`src/rtl/serial_subtractor.sv`:
```
// Bit-serial unsigned subtractor: diff = a - b - bin, one bit per cycle LSB first through a single cell.
// Latency: WIDTH cycles from accept to done_valid.
// Backpressure: result held in DONE until done_ready; start_ready is high only in IDLE.
module serial_subtractor #(
    parameter int WIDTH = 8
) (
    input  logic             clk,
    input  logic             rst_n,
    input  logic             start_valid,
    output logic             start_ready,
    input  logic [WIDTH-1:0] a_in,
    input  logic [WIDTH-1:0] b_in,
    input  logic             bin_in,
    output logic [WIDTH-1:0] diff,
    output logic             bout,
    output logic             done_valid,
    input  logic             done_ready
);

    localparam int CW = (WIDTH > 1) ? $clog2(WIDTH) : 1;
    localparam logic [CW-1:0] LAST = CW'(WIDTH - 1);

    typedef enum logic [1:0] {
        IDLE,
        BUSY,
        DONE
    } state_t;

    state_t           state;
    logic [WIDTH-1:0] a_sr;
    logic [WIDTH-1:0] b_sr;
    logic [WIDTH-1:0] r_sr;
    logic             borrow;
    logic [CW-1:0]    cnt;

    logic             cell_a;
    logic             cell_b;
    logic             sub;
    logic             bor;

    // Single full-subtractor cell shared across all bit positions.
    always_comb begin
        cell_a = a_sr[0];
        cell_b = b_sr[0];
        sub    = cell_a ^ cell_b ^ borrow;
        bor    = (~cell_a & cell_b) | (~(cell_a ^ cell_b) & borrow);
    end

    always_ff @(posedge clk or negedge rst_n) begin
        if (!rst_n) begin
            state       <= IDLE;
            start_ready <= 1'b1;
            done_valid  <= 1'b0;
            diff        <= '0;
            bout        <= 1'b0;
            a_sr        <= '0;
            b_sr        <= '0;
            r_sr        <= '0;
            borrow      <= 1'b0;
            cnt         <= '0;
        end else begin
            case (state)
                IDLE: begin
                    if (start_valid) begin
                        a_sr        <= a_in;
                        b_sr        <= b_in;
                        borrow      <= bin_in;
                        cnt         <= '0;
                        start_ready <= 1'b0;
                        state       <= BUSY;
                    end
                end
                BUSY: begin
                    a_sr   <= a_sr >> 1;
                    b_sr   <= b_sr >> 1;
                    r_sr   <= {sub, r_sr[WIDTH-1:1]};
                    borrow <= bor;
                    // Publish on the final bit so diff/bout stay frozen while the shifters run.
                    if (cnt == LAST) begin
                        diff       <= {sub, r_sr[WIDTH-1:1]};
                        bout       <= bor;
                        done_valid <= 1'b1;
                        state      <= DONE;
                    end else begin
                        cnt <= cnt + CW'(1);
                    end
                end
                DONE: begin
                    if (done_ready) begin
                        done_valid  <= 1'b0;
                        start_ready <= 1'b1;
                        state       <= IDLE;
                    end
                end
                default: begin
                    state       <= IDLE;
                    start_ready <= 1'b1;
                    done_valid  <= 1'b0;
                end
            endcase
        end
    end

endmodule

```
`config.mk`:
```
export PLATFORM = ihp-sg13g2
export DESIGN_NAME = serial_subtractor
export DESIGN_NICKNAME = d
export VERILOG_FILES = /design/src/rtl/serial_subtractor.sv
export SDC_FILE = /design/constraint.sdc
export NUM_CORES = 1
export LEC_CHECK = 0
export BUFFER_PORTS_ARGS = -buffer_cell sg13g2_buf_2
export CORE_MARGIN = 24
export CORE_UTILIZATION = 40
export CTS_BUF_LIST = sg13g2_buf_8
export CTS_CLUSTER_DIAMETER = 150
export CTS_CLUSTER_SIZE = 6
export DETAILED_ROUTE_END_ITERATION = 16
export PLACE_DENSITY_LB_ADDON = 0.2
export SLEW_MARGIN = 0
export SYNTH_ARGS = -nofsm -noshare
export SYNTH_HDL_FRONTEND = slang
export SYNTH_SLANG_ARGS = --single-unit
```
`constraint.sdc`:
```
create_clock -name clk -period 1.4 [get_ports clk]
set_input_delay 0.42 -clock clk [delete_from_list [all_inputs] [get_ports clk]]
set_output_delay 0.42 -clock clk [all_outputs]
set_load 0.01 [all_outputs]
```
==> impl_metrics.env, run 1 <==
export IMPL_synth_comb_area_leader="multiplexers"
export IMPL_htree_levels=3
export IMPL_drc=0
export IMPL_max_cap_viol_count=0
export IMPL_powerDensity_nw_per_um2=1240
export IMPL_dpl_hpwl_mm=3.88
export IMPL_cts_tree="built"
export IMPL_muxShareOfSynthArea_pct=24.5
export IMPL_synth_xor_area_share_pct=0.890
export IMPL_whs_ps=294
export IMPL_relSlewSlack_pct=88.6
export IMPL_hold_path_cell_count=2
export IMPL_postCtsHoldBufs=0
export IMPL_p_clk_share_pct=15.8
export IMPL_yosysWarnings=1
export IMPL_cts_sinks=40
export IMPL_antenna_found_initial=0
export IMPL_power_frac_seq_pct=54.5
export IMPL_p_sw_share_pct=21.8
export IMPL_syn_area_per_cell_um2=24.2
export IMPL_fill_cells=441
export IMPL_drive_gt1_share_pct=25.1
export IMPL_finalHoldViolations=0
export IMPL_drt_iter0_drc=58
export IMPL_drv_slew=0
export IMPL_intPower_uw=3690
export IMPL_cts_buffer_depth=2
export IMPL_die_h_um=138
export IMPL_cts_made_buffers=9
export IMPL_nNetsFinal=206
export IMPL_port_buffers=31
export IMPL_cts_setup_buffers=0
export IMPL_grt_pass1_wl_mm=8.00
export IMPL_yosysTopAreaCell="dfrbpq_1"
export IMPL_synth_area_top_cells="dfrbpq_1 (60%), mux2_1 (24%), a21oi_1 (1.7%)"
export IMPL_syn_to_final_growth_pct=16.4
export IMPL_placed_area_um2=3580
export IMPL_synth_top_area_share_pct=60.1
export IMPL_io_pins=32
export IMPL_clock_skew_ps=0.514
export IMPL_vdd_drop_max_v=0.00502
export IMPL_final_cells=183
export IMPL_via_per_inst=6.11
export IMPL_finalPower_uw=4720
export IMPL_drv_fanout=0
export IMPL_final_common_cell="mux2_1"
export IMPL_ys_types=23
export IMPL_cts_resized=0
export IMPL_hold_path_class="flip-flop to flip-flop"
export IMPL_seq_area_frac_synth_pct=60.1
export IMPL_grt_pass1_vias=1241
export IMPL_setup_tns_ps=0
export IMPL_grt_use_total_pct=3.80
export IMPL_synth_compound_area_share_pct=5.23
export IMPL_synth_nets=156
export IMPL_fin_crit_sh_pct=83.8
export IMPL_synth_cells=135
export IMPL_placed_cells=174
export IMPL_status="finished, final reports clean"
export IMPL_totalWireLength_mm=5.00
export IMPL_cts_root_buf="buf_8"
export IMPL_rsz0062_at_grt="no"
export IMPL_die_area_um2=19100
export IMPL_cp_arrival_ps=1220
export IMPL_crit_fanout=7
export IMPL_required_ps=1450
export IMPL_gp_congestion=0.480
export IMPL_die_w_um=138
export IMPL_final_antenna_net_count=0
export IMPL_vias=1118
export IMPL_cts_clk_slew_worst_paths_ps=30
export IMPL_start_kind="flip-flop"
export IMPL_rows=23
export IMPL_clk_latency_ps=170
export IMPL_synth_simple_area_share_pct=5.68
export IMPL_setup_viol=0
export IMPL_wl_per_cell_um=27.3
export IMPL_grt_max_degree=9
export IMPL_first_pass_iters=4
export IMPL_diodes=0
export IMPL_r2r_cells=4
export IMPL_layout_min_cycle_time_ps=1170
export IMPL_syn_area_um2=3260
export IMPL_p_comb_share_pct=29.7
export IMPL_ys_ff_latch=40
export IMPL_fin_area_um2=3790
export IMPL_p_leak_uw=0.278
export IMPL_final_cell_mix="mux2_1 (44), dfrbpq_1 (40), buf_2 (35), buf_8 (10), buf_1 (9)"
export IMPL_nWellTaps=0
export IMPL_cp_end_kind="flip-flop"
export IMPL_coreArea_um2=7850
export IMPL_power_switching_uw=1030
export IMPL_overflow=0
export IMPL_max_freq_mhz=852
export IMPL_critPathKind="flip-flop to flip-flop"
export IMPL_tightest_slew_ps=285
export IMPL_initial_utilization_pct=41.6
[kinds of logic after synthesis]
logic type,count (synthesis)
muxes,44
DFF,40
AOI/OAI and AO/OA,17
buffers and inverters,12
and+or+nand+nor,20
xor gates and xnor gates,2
[metal layers]
metal   GRT usage, %  vias to the layer above  routed length, um
Metal5             0                        -                  0
Metal4             0                        0                  7
Metal3          6.52                        4               2370
Metal2          8.93                      504               2620
Metal1             -                      610                  -
[sequential cells by signal, summed over array words and instances (netlist names)]
register	cells
diff	8
borrow	1
state	2
a_sr	8
start_ready	1
r_sr	7
b_sr	8
bout	1
cnt	3
done_valid	1
[synthesized netlist by cell type, drive strengths merged]
master and n:
inv 6, and4 1, a21oi 6, or2 2, buf 6, nand3 1
nand2b 2, xnor2 2, mux2 44, nor3 1, o21ai 6, nor4 1
a21o 2, dfrbpq 40, nand4 2, and2 1, nand2 6, a221oi 1
nor2b 3, a22oi 2
[cell type report]
cell class,count,area [um2],area share (%)
inverters,6,32.7,0.861
multi-input cells,83,1180,31.2
flip-flops and latches,40,1960,51.6
clock buffers,9,212,5.60
repair buffers,45,406,10.7
[per-stage QoR]
step	utilization (%)	setup slack [ps]
floorplan	-	389
global placement	45.7	198
detailed placement	45.7	177
CTS	48.4	159
global route	48.4	72.8
finish	48.4	226
[worst paths after layout]
path / end / start / slack (ps)
min in group asynchronous: done_valid / rst_n / 500
min: done_valid / done_valid / 290
max: diff[0] / state[0] / 230
max in group asynchronous: a_sr[3] / rst_n / 610
max reg2reg: diff[0] / state[0] / 230
min reg2reg: done_valid / done_valid / 290
[power by group through the flow]
stage | clock, uW | combinational, uW | sequential, uW
after floorplan | 0 | 1130 | 2550
after detailed placement | 0 | 1430 | 2590
after global routing | 804 | 1540 | 2640
final | 745 | 1400 | 2570
after global placement | 0 | 1390 | 2580
after CTS | 760 | 1440 | 2590
[critical path, stage by stage, from the launching register on]
cell and delay [ps]:
dfrbpq_1 250, nor2b_2 190, nand4_1 260, buf_2 200
mux2_1 160
Note: power is estimated with default switching activity, not from simulation.
==> inputs of run 2 (changes only) <==
==> constraint.sdc (replaced) <==
create_clock -name clk -period 1.1 [get_ports clk]
set_input_delay 0.33 -clock clk [delete_from_list [all_inputs] [get_ports clk]]
set_output_delay 0.33 -clock clk [all_outputs]
set_load 0.01 [all_outputs]
==> run 2 against run 1 <==
Effect of this change:
- fmax is 16% higher
- non-clock buffer count is 3 higher
- clock skew is 1.6 ps higher
- global-route usage is 0.18 points higher
- core utilization is 0.069 points higher
- critical path depth stayed put
- register-to-register slack worse by 140 ps
- critical endpoint is now diff[1]
==> impl_metrics.env, run 2 (synthesis gave the netlist of run 1 again) <==
export IMPL_status="finished, final reports clean"
export IMPL_vdd_drop_max_v=0.00700
export IMPL_reg_largest_list="a_sr: 8 flops, b_sr: 8 flops, diff: 8 flops"
export IMPL_gp_congestion=0.480
export IMPL_cts_root_buf="buf_8"
export IMPL_cp_arrival_ps=1060
export IMPL_finalPower_uw=6060
export IMPL_initial_utilization_pct=41.6
export IMPL_fin_crit_sh_pct=92.3
export IMPL_drc=0
export IMPL_overflow=0
export IMPL_vias=1157
export IMPL_fin_ws_ps=84.2
export IMPL_drt_iter0_drc=30
export IMPL_path_cells="nor2b_2 > nand4_1 > buf_1 > mux2_1"
export IMPL_layout_min_cycle_time_ps=1020
export IMPL_io_pins=32
export IMPL_pre_cts_slack_ps=37.9
export IMPL_cts_sinks=40
export IMPL_drv_slew=0
export IMPL_setup_tns_ps=0
export IMPL_drive_gt1_share_pct=24.2
export IMPL_cts_tree="built"
export IMPL_antenna_found_initial=0
export IMPL_die_area_um2=19100
export IMPL_cp_end_kind="flip-flop"
export IMPL_final_cells=186
export IMPL_hold_path_class="flip-flop to flip-flop"
export IMPL_dpl_hpwl_mm=3.92
export IMPL_htree_levels=3
export IMPL_grt_max_degree=9
export IMPL_rsz0062_at_grt="no"
export IMPL_setup_viol=0
export IMPL_clock_skew_ps=2.11
export IMPL_min_delay_start="start_ready"
export IMPL_fill_cells=444
export IMPL_totalWireLength_mm=5.15
export IMPL_grt_use_total_pct=3.98
export IMPL_finalHoldViolations=0
export IMPL_final_common_cell="mux2_1"
export IMPL_cts_resized=0
export IMPL_diodes=0
export IMPL_nWellTaps=0
export IMPL_placed_cells=177
export IMPL_coreArea_um2=7850
export IMPL_rows=23
export IMPL_grt_pass1_vias=1264
export IMPL_via_per_inst=6.22
export IMPL_wl_per_cell_um=27.7
export IMPL_port_buffers=31
export IMPL_tightest_slew_ps=228
export IMPL_p_leak_uw=0.277
export IMPL_max_freq_mhz=984
export IMPL_first_pass_iters=4
export IMPL_required_ps=1150
export IMPL_final_cell_mix="mux2_1 (44), dfrbpq_1 (40), buf_2 (35), buf_1 (13), buf_8 (9)"
export IMPL_r2r_end="diff[1]"
export IMPL_cts_clk_slew_worst_paths_ps=30
export IMPL_postCtsHoldBufs=0
export IMPL_die_w_um=138
export IMPL_cpMaxStageDelayCell="dfrbpq_1"
export IMPL_hold_end="start_ready"
export IMPL_r2r_cells=4
export IMPL_cts_buffer_depth=2
export IMPL_crit_fanout=8
export IMPL_clk_latency_ps=170
export IMPL_r2r_start="state[0]"
export IMPL_grt_pass1_wl_mm=8.23
export IMPL_critPathKind="flip-flop to flip-flop"
export IMPL_powerDensity_nw_per_um2=1600
export IMPL_rrSetupSlack_ps=80
export IMPL_relSlewSlack_pct=90.9
export IMPL_drv_fanout=0
export IMPL_die_h_um=138
export IMPL_nNetsFinal=209
export IMPL_fin_area_um2=3800
export IMPL_max_cap_viol_count=0
export IMPL_cts_made_buffers=9
export IMPL_cts_setup_buffers=0
export IMPL_start_kind="flip-flop"
export IMPL_placed_area_um2=3590
export IMPL_hold_path_cell_count=2
export IMPL_max_stage_delay_ps=220
export IMPL_final_antenna_net_count=0
export IMPL_syn_to_final_growth_pct=16.5
==> run 2: cell types whose count changed in the layout (fill, tap and decap cells not counted) <==
cell,previous run,this run
buf_1,9,13
buf_8,10,9
==> run 2: worst max-delay path: cells and delay by family, from the launching register on <==
| kind | cells | cell delay, ps |
|---|---|---|
| buffers and inverters | 1 | 210 |
| muxes | 1 | 190 |
| and+or+nand+nor | 2 | 260 |
| DFF | 1 | 220 |
==> run 2: worst max path at each step <==
stage	startpoint	to	slack, ps	depth (start not counted)
2_1_floorplan	start_valid	a_sr[0]	180	4
3_3_place_gp	start_valid	a_sr[0]	70	4
3_5_place_dp	start_valid	b_sr[6]	40	4
4_1_cts	state[0]	diff[1]	80	4
5_1_grt	state[0]	diff[1]	10	4
6_report	state[0]	diff[1]	80	4
==> run 2: report_power, final <==
group	internal, uW	total [uW]	switching [uW]
registers	2980	3290	307
clock network	599	957	357
logic	1140	1820	680
total	4720	6060	1340
==> run 2: per-stage QoR <==
step                      hold slack (ps)  utilization, %
final                                 289            48.4
after global routing                  305            48.4
after CTS                             296            48.4
after detailed placement              290            45.7
after global placement                276            45.7
after floorplan                       263               -
==> run 2: routing by layer <==
layer | global-route usage, % | wire length (um) | part of all wire (%)
Metal4 | 0 | 5 | 0.097
Metal5 | 0 | 0 | 0
Metal3 | 6.43 | 2410 | 47
Metal2 | 9.87 | 2740 | 53
==> run 2: layout make-up <==
cell class,count,area (um2),area share [%]
inverters,6,32.7,0.860
clock buffers,9,212,5.59
repair buffers,48,412,10.8
multi-input cells,83,1180,31.1
flip-flops and latches,40,1960,51.6
